## src/rtl/mem_arbiter.sv

```systemverilog
// Two-requester (IFU fetch / LSU load-store) arbiter onto a single memory command port.
// Define MEM_ARB_RR_EN for round-robin on conflict; default is fixed LSU-over-IFU priority.
module mem_arbiter #(
  parameter int unsigned ADDR_WIDTH = 32,
  parameter int unsigned DATA_WIDTH = 32
) (
  input  logic                  clk,
  input  logic                  rst,

  input  logic                  ifu_req_valid,
  output logic                  ifu_req_ready,
  input  logic [ADDR_WIDTH-1:0] ifu_addr,
  output logic                  ifu_resp_valid,
  output logic [DATA_WIDTH-1:0] ifu_rdata,

  input  logic                  lsu_req_valid,
  output logic                  lsu_req_ready,
  input  logic [ADDR_WIDTH-1:0] lsu_addr,
  input  logic                  lsu_wen,
  input  logic [DATA_WIDTH-1:0] lsu_wdata,
  input  logic [1:0]            lsu_wbyte,
  output logic                  lsu_resp_valid,
  output logic [DATA_WIDTH-1:0] lsu_rdata,

  output logic [ADDR_WIDTH-1:0] mem_addr,
  output logic [DATA_WIDTH-1:0] mem_wdata,
  output logic                  mem_wen,
  output logic                  mem_ren,
  output logic [1:0]            mem_wbyte,
  input  logic [DATA_WIDTH-1:0] mem_rdata
);

  typedef enum logic [1:0] {
    StIdle,
    StAccess,
    StResp
  } state_e;

  localparam logic IdIfu = 1'b0;
  localparam logic IdLsu = 1'b1;

  state_e                  state_q, state_d;
  logic                    id_q, id_d;
  logic [ADDR_WIDTH-1:0]   addr_q, addr_d;
  logic                    wen_q, wen_d;
  logic [DATA_WIDTH-1:0]   wdata_q, wdata_d;
  logic [1:0]              wbyte_q, wbyte_d;

  logic                    gnt_ifu, gnt_lsu;
  logic                    handshake;

`ifdef MEM_ARB_RR_EN
  logic                    last_q, last_d;
`endif

  // Grant only in IDLE and never while reset is held, so readys are 0 during reset.
  always_comb begin
    gnt_ifu = 1'b0;
    gnt_lsu = 1'b0;
    if (rst && (state_q == StIdle)) begin
      if (ifu_req_valid && lsu_req_valid) begin
`ifdef MEM_ARB_RR_EN
        gnt_ifu = (last_q == IdLsu);
        gnt_lsu = (last_q == IdIfu);
`else
        gnt_lsu = 1'b1;
`endif
      end else begin
        gnt_ifu = ifu_req_valid;
        gnt_lsu = lsu_req_valid;
      end
    end
  end

  assign ifu_req_ready = gnt_ifu;
  assign lsu_req_ready = gnt_lsu;
  assign handshake     = gnt_ifu | gnt_lsu;

  always_comb begin
    state_d = state_q;
    id_d    = id_q;
    addr_d  = addr_q;
    wen_d   = wen_q;
    wdata_d = wdata_q;
    wbyte_d = wbyte_q;
    case (state_q)
      StIdle: begin
        if (handshake) begin
          state_d = StAccess;
          if (gnt_lsu) begin
            id_d    = IdLsu;
            addr_d  = lsu_addr;
            wen_d   = lsu_wen;
            wdata_d = lsu_wdata;
            wbyte_d = lsu_wbyte;
          end else begin
            // Fetch is a read-only full-word access.
            id_d    = IdIfu;
            addr_d  = ifu_addr;
            wen_d   = 1'b0;
            wdata_d = '0;
            wbyte_d = 2'b11;
          end
        end
      end
      StAccess: state_d = StResp;
      StResp:   state_d = StIdle;
      default:  state_d = StIdle;
    endcase
  end

`ifdef MEM_ARB_RR_EN
  always_comb begin
    last_d = last_q;
    if (handshake) begin
      last_d = gnt_lsu ? IdLsu : IdIfu;
    end
  end
`endif

  always_ff @(posedge clk or negedge rst) begin
    if (!rst) begin
      state_q <= StIdle;
      id_q    <= IdIfu;
      addr_q  <= '0;
      wen_q   <= 1'b0;
      wdata_q <= '0;
      wbyte_q <= 2'b00;
`ifdef MEM_ARB_RR_EN
      last_q  <= IdLsu;
`endif
    end else begin
      state_q <= state_d;
      id_q    <= id_d;
      addr_q  <= addr_d;
      wen_q   <= wen_d;
      wdata_q <= wdata_d;
      wbyte_q <= wbyte_d;
`ifdef MEM_ARB_RR_EN
      last_q  <= last_d;
`endif
    end
  end

  always_comb begin
    mem_addr       = '0;
    mem_wdata      = '0;
    mem_wen        = 1'b0;
    mem_ren        = 1'b0;
    mem_wbyte      = 2'b00;
    ifu_resp_valid = 1'b0;
    ifu_rdata      = '0;
    lsu_resp_valid = 1'b0;
    lsu_rdata      = '0;
    case (state_q)
      StAccess: begin
        mem_addr  = addr_q;
        mem_wdata = wdata_q;
        mem_wbyte = wbyte_q;
        mem_wen   = wen_q & (id_q == IdLsu);
        mem_ren   = ~mem_wen;
      end
      StResp: begin
        // Memory read data arrives the cycle after mem_ren, i.e. now.
        if (id_q == IdLsu) begin
          lsu_resp_valid = 1'b1;
          lsu_rdata      = wen_q ? '0 : mem_rdata;
        end else begin
          ifu_resp_valid = 1'b1;
          ifu_rdata      = mem_rdata;
        end
      end
      default: ;
    endcase
  end

endmodule

```

## config.mk

```make
export PLATFORM = asap7
export DESIGN_NAME = mem_arbiter
export DESIGN_NICKNAME = d
export VERILOG_FILES = /design/src/rtl/mem_arbiter.sv
export SDC_FILE = /design/constraint.sdc
export NUM_CORES = 1
export LEC_CHECK = 0
export BUFFER_PORTS_ARGS = -buffer_cell BUFx2_ASAP7_75t_R
export CAP_MARGIN = 20
export CORE_MARGIN = 1
export CORE_UTILIZATION = 49
export CORNER = BC
export CTS_BUF_LIST = BUFx8_ASAP7_75t_R BUFx16f_ASAP7_75t_R
export DETAILED_ROUTE_END_ITERATION = 12
export GPL_ROUTABILITY_DRIVEN = 1
export MAX_ROUTING_LAYER = M5
export PLACE_DENSITY = 0.88
export SETUP_SLACK_MARGIN = 10.0
export SKIP_CTS_REPAIR_TIMING = 1
export SYNTH_ARGS = -nofsm -noshare
export SYNTH_HDL_FRONTEND = slang
export SYNTH_SLANG_ARGS = --single-unit
```

## constraint.sdc

```tcl
# times in ps, capacitances in fF
create_clock -name clk -period 290 [get_ports clk]
set_clock_uncertainty 5 [all_clocks]
set_input_delay 58 -clock clk [delete_from_list [all_inputs] [get_ports clk]]
set_output_delay 58 -clock clk [all_outputs]
set_load 1 [all_outputs]
```

# --- Word-level counts from Yosys, hierarchy flattened ---
# Index checks and enable logic that the tools add are counted.
# W data, S select, Z words.
word_totals:
  register_bits: 70
  input_bits: 135
  out_inout_bits: 136
  word_cells: 41
classes:
  n_eq_ne: 3
  muxes: 25
  n_bitwise: 3
  n_reduce_logical: 4
op_table:
  columns: ["cell", "n"]
  rows:
  - ["$mux W32", 9]
  - ["$mux W1", 12]
  - ["$mux W2", 3]
  - ["$pmux W2 S2", 1]
  - ["$eq A2 B1 Y1 const B", 1]
  - ["$eq A2 B2 Y1 const B", 1]
  - ["$logic_and A1 B1 Y1", 2]
  - ["$logic_not A2 Y1", 1]
  - ["$ne A2 B2 Y1 const B", 1]
  - ["$reduce_and A2 Y1", 1]
  - ["$and A1 B1 Y1", 1]
  - ["$not A1 Y1", 1]
  - ["$or A1 B1 Y1", 1]

# --- Logic depth before layout (Yosys ltp) ---
# Gate-level depths: netlist of run 1.
logic_depth:
  ltp_word: 6
  mapped_depth: 6

# --- Worst setup path before layout of run 1 ---
# Ideal clock, no wire load.
synth_timing:
  path_type: "input port to output port"
  startpoint: "in rst"
  endpoint: "out lsu_req_ready"
  arrival_ps: 146.5
  required_time_ps: 227.0
  setup_slack_ps: 80.5
  path_stages: 5
  path_cell_list: "AND3x1 -> BUFx6f -> NAND2x1 -> BUFx2 -> INVx1"
synth_between:
  elab_chain_len: 2
synth_rtl:
  columns: ["item", "line_no", "text"]
  rows:
  - ["from (decl)", "8", "input logic rst,"]
  - ["$logic_and A1 B1 Y1", "60", "if (rst && (state_q == StIdle)) begin"]
  - ["$mux W1", "60", null]
  - ["to (decl)", "17", "output logic lsu_req_ready,"]
# Every way passes these cells.

# --- Worst setup path in the final report of run 1 ---
layout_timing:
  startpoint: "reg state_q[1]"
  endpoint: "out ifu_req_ready"
layout_between:
  elab_chain_len: 3
layout_rtl:
  columns: ["item", "line_no", "text"]
  rows:
  - ["from (decl)", "42", "state_e state_q, state_d;"]
  - ["from (signal assigned)", "123", "state_q <= StIdle;"]
  - ["from (signal assigned)", "133", "state_q <= state_d;"]
  - ["$logic_not A2 Y1", "60", null]
  - ["$logic_and A1 B1 Y1", "60", null]
  - ["$mux W1", "60", null]
  - ["to (decl)", "11", "output logic ifu_req_ready,"]
# Every way passes these cells.

==> metrics, run 1 <==
outcome=completed; Initial DRC Count=134; # IOs=271; Die Y-Extent=12.62 um; wire length of the first global-routing pass=2.549 mm; min-delay src=lsu_wdata[12]; final hold violations=0; r2r setup slk=52 ps; vias in the first global route=5166; CTS tree=built; final worst-path cycle share=92.97%; synth unique cells=18; fin cells=798; XOR/XNOR Fraction of Synth Area=0%; Synth area leader=DFFASRHQNx1; initial core utilization=49.55%; DRT Pass-1 Iters=4; most common cell after layout, fill and taps aside=BUFx2; Final GP Congestion=0.5974; commonest cells after routing, fill and taps aside=BUFx2, INVx1, DFFASRHQNx1, TIEHIx1, AND3x1; Slew HR=53.71%; Max FO, Critical Path=68; share of cells above drive strength 1=55.42%; multi-input logic area=22.42 um2; setup TNS=0 ps; actual slew at the worst max-slew pin=148.1 ps; Worst Hold Depth=2; cell area power density=14330 mW/mm2; Synth top area share=48.05%; Clock Path Buffers=2; Seq/Total Area, Yosys=48.05%; fmax=3709 MHz; Crit. End Element=primary output; simple-gate portion of the synthesized area=22.18%; Die Wd=12.62 um; gr ovfl total=0; Core Rows=39; largest net degree at the start of global routing=71; post-synthesis adder-cell area fraction=0%; Startpoint Class=flip-flop; average cell area after synthesis=0.1402 um2; r2r worst-path depth=5; Worst-path clk slew=12 ps; min Tclk post-route=269.6 ps; PortBufs=270; count of warnings emitted by yosys=1; Worst Hold Class=primary input to flip-flop; Post-Place Setup Slack=54.23 ps; Hold Path Sink=wdata_q[12]; filler instances=548; DR vias/cell=6.647; WP data required=227 ps; DR WL/cell=2.038 um; Placed Cells=782; Num CTS Buffers=9; Global Route Usage Sum=16.01%; post-synthesis compound-gate area fraction=18.19%; Synth Cell Area=55.23 um2; Final ANT Viol Nets=0; FF-to-FF End=addr_q[8]; Syn Inst Count=394; main combinational cell family by area after synthesis=simple AND/OR/NAND/NOR gates; setup violators final=0; die area=159.2 um2; Lkg Pwr=41.46 nW; reg2reg start=state_q[1]; worst setup slack after layout=20.39 ps; n_diodes=0; CP Class=flip-flop to primary output; drt total wl=1.626 mm; max cap viols=0; Synth area leaders=DFFASRHQNx1, AND3x1, AND2x2, OA222x2, AO32x1; post-synthesis register bit count=70; H-tree depth=3; Area growth syn-to-layout=46.07%; Core Region=111.5 um2; CTS sink cnt=70; peak supply drop=4.901 mV; Via Count=5304; drc violations=0; RSZ-0062 raised after global routing=false; area occupied by registers=26.54 um2; CP Launch Point=state_q[1]; DP Wirelength=1.265 mm; Worst-Skew Late Latency=40 ps; Layout Nets=850; root buf cell=BUFx8; Pins Over Slew Limit=0; Worst Path Arrival=207 ps
[registers in the layout, indices dropped and copies added, names as in the netlist]
register	cells
wbyte_q	2
wdata_q	32
wen_q	1
addr_q	32
id_q	1
state_q	2
[per-stage QoR]
stage	hold slack [ps]	power (mW)	utilization (%)	area (um2)
after global routing	25.64	1.193	72.38	80.67
after floorplan	36.10	0.7160	-	58.25
after global placement	41.05	0.8312	70.16	78.19
final	27.57	1.156	72.38	80.67
after detailed placement	41.37	0.8386	70.16	78.19
after CTS	27.37	1.158	72.27	80.54
[cell families after synthesis]
group,after synthesis
AOI/OAI and AO/OA,70
buffers and inverters,114
DFF,70
other,1
and+or+nand+nor,139
[cells in the mapped netlist (all sizes together)]
cell       number
AND2           65
AND4            1
OA21            1
INV            74
AO21            1
TIEHI           1
BUF            40
OA22            2
OA222          32
AO32           33
DFFASRHQN      70
NAND2           2
NAND3           1
OAI21           1
AND3           70
[critical path, cell delays in order, from the launching register on]
cell	delay (ps)
DFFASRHQNx1	45
BUFx6f	32
AND3x4	36
NAND3x1	17
INVx1	9
BUFx2	15
[area by class of cell]
class,count,area share [%]
Multi-Input combinational cell,209,27.80
Sequential cell,70,32.89
Timing Repair Buffer,281,25.74
Tap cell,78,2.819
Tie cell,70,3.795
Clock inverter,4,0.3072
Clock buffer,12,2.603
Inverter,74,4.048
[power by group]
part           switching, mW  internal [mW]
logic                  0.188          0.200
registers             0.0265          0.421
clock network          0.130          0.191
[metal layers]
layer  vias to the layer above  wire, um  GRT usage (%)  share of wire (%)
M1                        1949         -              -                  -
M2                        2746       558          26.64                 34
M3                         507       761          23.67                 47
M4                         102       233          6.561                 14
M5                           0        74          3.797                4.6
M6                           0         0              -                  0
M7                           -         0              -                  0
[worst max path at each step]
stage                     cells after the start       endpoint  slack [ps]
after floorplan                               5  lsu_req_ready          81
after global placement                        5     addr_q[11]          59
after detailed placement                      5      addr_q[4]          54
after CTS                                     5  lsu_rdata[17]          12
after global routing                          5  lsu_rdata[17]          14
final                                         5  ifu_req_ready          20
Power figures use the tool's default switching activity.
==> run 2, diff against run 1 <==
--- a/config.mk
+++ b/config.mk
@@ -15,6 +15,7 @@
 export GPL_ROUTABILITY_DRIVEN = 1
 export MAX_ROUTING_LAYER = M5
 export PLACE_DENSITY = 0.88
+export REMOVE_ABC_BUFFERS = 1
 export SETUP_SLACK_MARGIN = 10.0
 export SKIP_CTS_REPAIR_TIMING = 1
 export SYNTH_ARGS = -nofsm -noshare
==> run 2 against run 1 <==
  * Hold slack worse by 0.86 ps
  * Via count is 1.2% lower
  * Register-to-register slack hardly changed
  * Sequential power hardly changed
  * Global-route usage is 0.39 points lower
  * Die area stayed put
  * Sequential share of layout area hardly changed
  * First-iteration DRC count is 6.7% higher
  * Critical endpoint is now lsu_rdata[14]
  * Largest power group unchanged
  * Highest routed layer unchanged
==> metrics, run 2 (synthesized netlist as in run 1, its figures left out) <==
outcome=completed; final standard cell area without fillers=80.58 um2 (-0.11%); Worst Hold Class=primary input to flip-flop; DP Wirelength=1.264 mm (-0.13%); DR vias/cell=6.564 (-1.2%); Core Region=111.5 um2 (unchanged); most common cell after layout, fill and taps aside=BUFx2; # IOs=271 (unchanged); root buf cell=BUFx8; biggest regs=addr_q (32), wdata_q (32); Lkg Pwr=41.40 nW (-0.14%); CP max stage cell=DFFASRHQNx1; Comb pwr share=33.5% (about the same); commonest cells after routing, fill and taps aside=BUFx2, INVx1, AND3x1, DFFASRHQNx1, TIEHIx1; DRT Pass-1 Iters=4 (unchanged); largest net degree at the start of global routing=71 (unchanged); Max FO, Critical Path=20 (-71%); DR WL/cell=2.019 um (-0.92%); WP data required=227 ps (about the same); Final ANT Viol Nets=0 (unchanged); initial core utilization=49.55% (unchanged); Clk pwr share=27.6% (-0.2 points); area occupied by registers=26.54 um2 (unchanged); Clock Path Buffers=2 (unchanged); PortBufs=270 (unchanged); Post-Place Setup Slack=35.29 ps (-18.94 ps); H-tree depth=3 (unchanged); setup violators final=0 (unchanged); Die Wd=12.62 um (unchanged); gr ovfl total=0 (unchanged); final worst-path cycle share=92.96% (about the same); r2r setup slk=52 ps (about the same); Pins Over Slew Limit=0 (unchanged); peak supply drop=5.781 mV (+18%); Routed M4 length=230 um (-1.3%); n_diodes=0 (unchanged); Worst-Skew Late Latency=39 ps (about the same); final hold violations=0 (unchanged); CP Class=flip-flop to primary output; sw frac=30.45% (+0.68 points); wire length of the first global-routing pass=2.504 mm (-1.8%); WL M2=517 um (-7.3%); Sw Pwr=350.3 uW (+1.7%); die area=159.2 um2 (unchanged); Post-DP Area=78.19 um2 (unchanged); share of cells above drive strength 1=55.42% (unchanged); max incr delay on CP=50 ps (+5 ps); setup TNS=0 ps (unchanged); Worst-path clk slew=13 ps (about the same); Startpoint Class=flip-flop; Final GP Congestion=0.6529 (+9.3%); actual slew at the worst max-slew pin=156.9 ps (+8.751 ps); min Tclk post-route=269.6 ps (-0.03560 ps); Initial DRC Count=143 (+6.7%); CP delay by family, top=simple AND/OR/NAND/NOR gates; Worst Path Arrival=207 ps (about the same); worst setup slack after layout=20.43 ps (+0.03560 ps); P_int=799.9 uW (-1.5%); CP Buf/Inv Count=3 (unchanged); CTS tree=built; cell area power density=14270 mW/mm2 (-0.40%); filler instances=576 (+5.1%); RSZ-0062 raised after global routing=false; drc violations=0 (unchanged); Pwr Total=1.150 mW (-0.51%); drt total wl=1.611 mm (-0.92%); Core Rows=39 (unchanged); Num CTS Buffers=9 (unchanged); vias in the first global route=5182 (+0.31%); fmax=3710 MHz (about the same); cells along the critical path=INVx1 > AND4x2 > BUFx6f > AND2x2 > BUFx2; sequential share of power=38.9% (+0.2 points); Via Count=5238 (-1.2%); CTS sink cnt=70 (unchanged); Global Route Usage Sum=15.62% (-0.39 points); max cap viols=0 (unchanged); Slew HR=50.97% (-2.7 points); DR WL M3=729 um (-4.2%); Crit. End Element=primary output; multi-input logic area=22.31 um2 (-0.52%); Area growth syn-to-layout=45.91%; Layout Nets=850 (unchanged); Die Y-Extent=12.62 um (unchanged)
-- run 2: area by class of cell --
class,instances,share of cell area (%)
multi-input combinational,209,27.68
clock buffer,11,2.388
tie,70,3.800
timing repair buffer,281,25.85
sequential,70,32.93
inverter,74,4.053
tap,78,2.823
clock inverter,5,0.4704
-- run 2: through the flow --
stage / hold slack (ps) / utilization, % / cells
after floorplan: 36.10 / - / 423
after global placement: 40.77 / 70.16 / 782
after detailed placement: 41.15 / 70.16 / 782
after CTS: 26.65 / 72.23 / 798
after global routing: 25.82 / 72.31 / 798
final: 26.70 / 72.31 / 798
-- run 2: power by group through the flow --
stage / clock [mW] / combinational [mW] / sequential (mW)
after CTS: 0.318 / 0.384 / 0.448
final: 0.318 / 0.386 / 0.447
after floorplan: 0 / 0.242 / 0.459
after detailed placement: 0 / 0.383 / 0.454
after global placement: 0 / 0.377 / 0.453
after global routing: 0.329 / 0.404 / 0.451
-- run 2: worst paths after layout --
path                               from       endpoint  cells after the start
max                                id_q  lsu_rdata[14]                      5
min                        lsu_wbyte[1]     wbyte_q[1]                      2
max reg2reg                  state_q[1]     addr_q[20]                      5
min reg2reg                 wdata_q[30]    wdata_q[30]                      2
max in group asynchronous           rst    wdata_q[20]                      2
min in group asynchronous           rst      addr_q[2]                      2
-- run 2: per-layer routing --
layer	share of wire [%]	GRT usage (%)
M5	8.3	6.397
M3	45	21.91
M6	0	-
M4	14	5.550
M7	0	-
M2	32	25.81
==> run 3, diff against run 2 <==
==> constraint.sdc (replaced) <==
# times in ps, capacitances in fF
create_clock -name clk -period 290 [get_ports clk]
set_clock_uncertainty 5 [all_clocks]
set_input_delay 29 -clock clk [delete_from_list [all_inputs] [get_ports clk]]
set_output_delay 29 -clock clk [all_outputs]
set_load 1 [all_outputs]
==> run 3 against run 2 <==
  * Clock-buffer cell count down 2
  * The run now ends with hold timing unresolved
  * Critical path type unchanged
  * Non-clock buffer count up 70
  * Utilization up 4.2 points
  * Flip-flop and latch count unchanged
  * Setup slack worse by 2.8 ps
  * Fmax down 1.0%
  * Highest routed layer unchanged
==> metrics, run 3 (synthesized netlist as in run 1, its figures left out) <==
max incr delay on CP=45 ps (-5 ps); CP delay by family, top=buffers and inverters; drt total wl=1.789 mm (+11%); Post-Place Setup Slack=54.25 ps (+18.96 ps); vias in the first global route=5347 (+3.2%); gr ovfl total=0 (unchanged); final worst-path cycle share=93.93% (+0.97 points); Routed M4 length=284 um (+23%); commonest cells after routing, fill and taps aside=BUFx2, INVx1, AND3x1, DFFASRHQNx1, TIEHIx1; hold slack=-1.959 ps (-28.66 ps); peak supply drop=6.513 mV (+13%); final hold violations=3 (+3); RSZ-0062 raised after global routing=false; wire length of the first global-routing pass=2.572 mm (+2.7%); Placed Cells=782 (unchanged); Initial DRC Count=206 (+44%); r2r setup slk=31 ps (-22 ps); DRT Pass-1 Iters=4 (unchanged); Final GP Congestion=0.6665 (+2.1%); setup violators final=0 (unchanged); DP Wirelength=1.281 mm (+1.4%); CP Launch Point=state_q[1]; die area=159.2 um2 (unchanged); DR vias/cell=6.706 (+2.2%); fmax=3671 MHz (-1.0%); Die Y-Extent=12.62 um (unchanged); Area growth syn-to-layout=54.44%; Pins Over Slew Limit=0 (unchanged); sequential share of power=38.6% (-0.3 points); root buf cell=BUFx8; share of cells above drive strength 1=59.11% (+3.7 points); most common cell after layout, fill and taps aside=BUFx2; H-tree depth=3 (unchanged); worst setup slack after layout=17.61 ps (-2.818 ps); Final ANT Viol Nets=0 (unchanged); Worst Path Arrival=238 ps (+32 ps); actual slew at the worst max-slew pin=133.0 ps (-23.92 ps); Clock Path Buffers=2 (unchanged); CTS tree=built; Core Region=111.5 um2 (unchanged); cells along the critical path=BUFx3 > AND3x1 > NAND3x1 > BUFx3 > INVx1 > BUFx2; CP Class=flip-flop to primary output; largest net degree at the start of global routing=71 (unchanged); Via Count=5821 (+11%); CP Buf/Inv Count=4 (+1); # IOs=271 (unchanged); outcome=finished, violations left; Worst-Skew Late Latency=39 ps (about the same); Global Route Usage Sum=16.01% (+0.38 points); Crit path depth=6 (+1); Num CTS Buffers=9 (unchanged); fin cells=868 (+8.8%); Worst Hold Class=primary input to asynchronous set/reset pin; Clk pwr share=25.0% (-2.6 points); Lkg Pwr=44.06 nW (+6.4%); Post-DP Area=78.13 um2 (about the same); sw frac=31.57% (+1.1 points); Layout Nets=920 (+8.2%); cell area power density=13590 mW/mm2 (-4.8%); Startpoint Class=flip-flop; PortBufs=270 (unchanged); max cap viols=0 (unchanged); drc violations=0 (unchanged); FF-to-FF End=addr_q[16]; failing checks=hold timing; n_diodes=0 (unchanged); Worst-path clk slew=13 ps (about the same); P_int=793.5 uW (-0.81%); final standard cell area without fillers=85.29 um2 (+5.8%); Sw Pwr=366.0 uW (+4.5%); DR WL M3=859 um (+18%); Comb pwr share=36.4% (+2.9 points); Core Rows=39 (unchanged); Crit. End Element=primary output; Die Wd=12.62 um (unchanged); WL M2=508 um (-1.7%); WP data required=256 ps (+29 ps); Max FO, Critical Path=33 (+65%); DR WL/cell=2.061 um (+2.1%); reg2reg start=state_q[1]; initial core utilization=49.55% (unchanged); Slew HR=58.45% (+7.5 points); Worst path most repeated cell=BUFx3; CTS sink cnt=70 (unchanged); r2r worst-path depth=6 (+1); min Tclk post-route=272.4 ps (+2.818 ps); biggest regs=addr_q (32), wdata_q (32); CP max stage cell=DFFASRHQNx1
run 3: cell types whose count changed in the layout (fill, tap and decap cells not counted), moves of 2 or more:
cell and change:
BUFx2 +70, INVx2 +2, BUFx3 +3, INVx3 -2, BUFx8 -2, BUFx6f -2
run 3: worst max-delay path by stage:
| stage | slack (ps) | end |
|---|---|---|
| final | 18 | ifu_req_ready |
| after global routing | 11 | ifu_req_ready |
| after CTS | 22 | ifu_req_ready |
| after detailed placement | 54 | addr_q[11] |
| after global placement | 58 | addr_q[26] |
| after floorplan | -140 | addr_q[0] |
run 3: worst register-to-register path: stages (launching register included):
cell and delay (ps):
DFFASRHQNx1 46, BUFx3 33, AND3x1 38, NAND2x1 34
BUFx3 40, OA222x2 39, BUFx2 13
run 3: power groups by stage:
stage | logic [mW] | registers (mW) | clock network (mW)
after floorplan | 0.242 | 0.459 | 0
after global placement | 0.377 | 0.452 | 0
after detailed placement | 0.383 | 0.454 | 0
after CTS | 0.386 | 0.447 | 0.290
after global routing | 0.440 | 0.450 | 0.302
final | 0.422 | 0.447 | 0.290
run 3: metrics by stage:
stage | util, % | total power, mW | TNS (ps)
finish | 76.53 | 1.160 | 0
detailed placement | 70.11 | 0.8375 | 0
global route | 76.53 | 1.192 | 0
CTS | 71.95 | 1.123 | 0
floorplan | - | 0.7005 | -10013
global placement | 70.11 | 0.8291 | 0
run 3: per-layer routing:
layer / track usage (%) / part of all wire, %
M2: 26.45 / 28
M3: 22.23 / 48
M4: 5.871 / 16
M5: 6.651 / 7.7
M6: - / 0
M7: - / 0
run 3: cell type report:
class	instances	area, um2
flip-flops and latches	70	26.54
fillers	462	26.16
repair buffers	351	25.81
multi-input cells	209	22.29
inverters	74	3.266
tie cells	70	3.062
well taps	78	2.274
clock buffers	9	1.575
clock inverters	7	0.4811
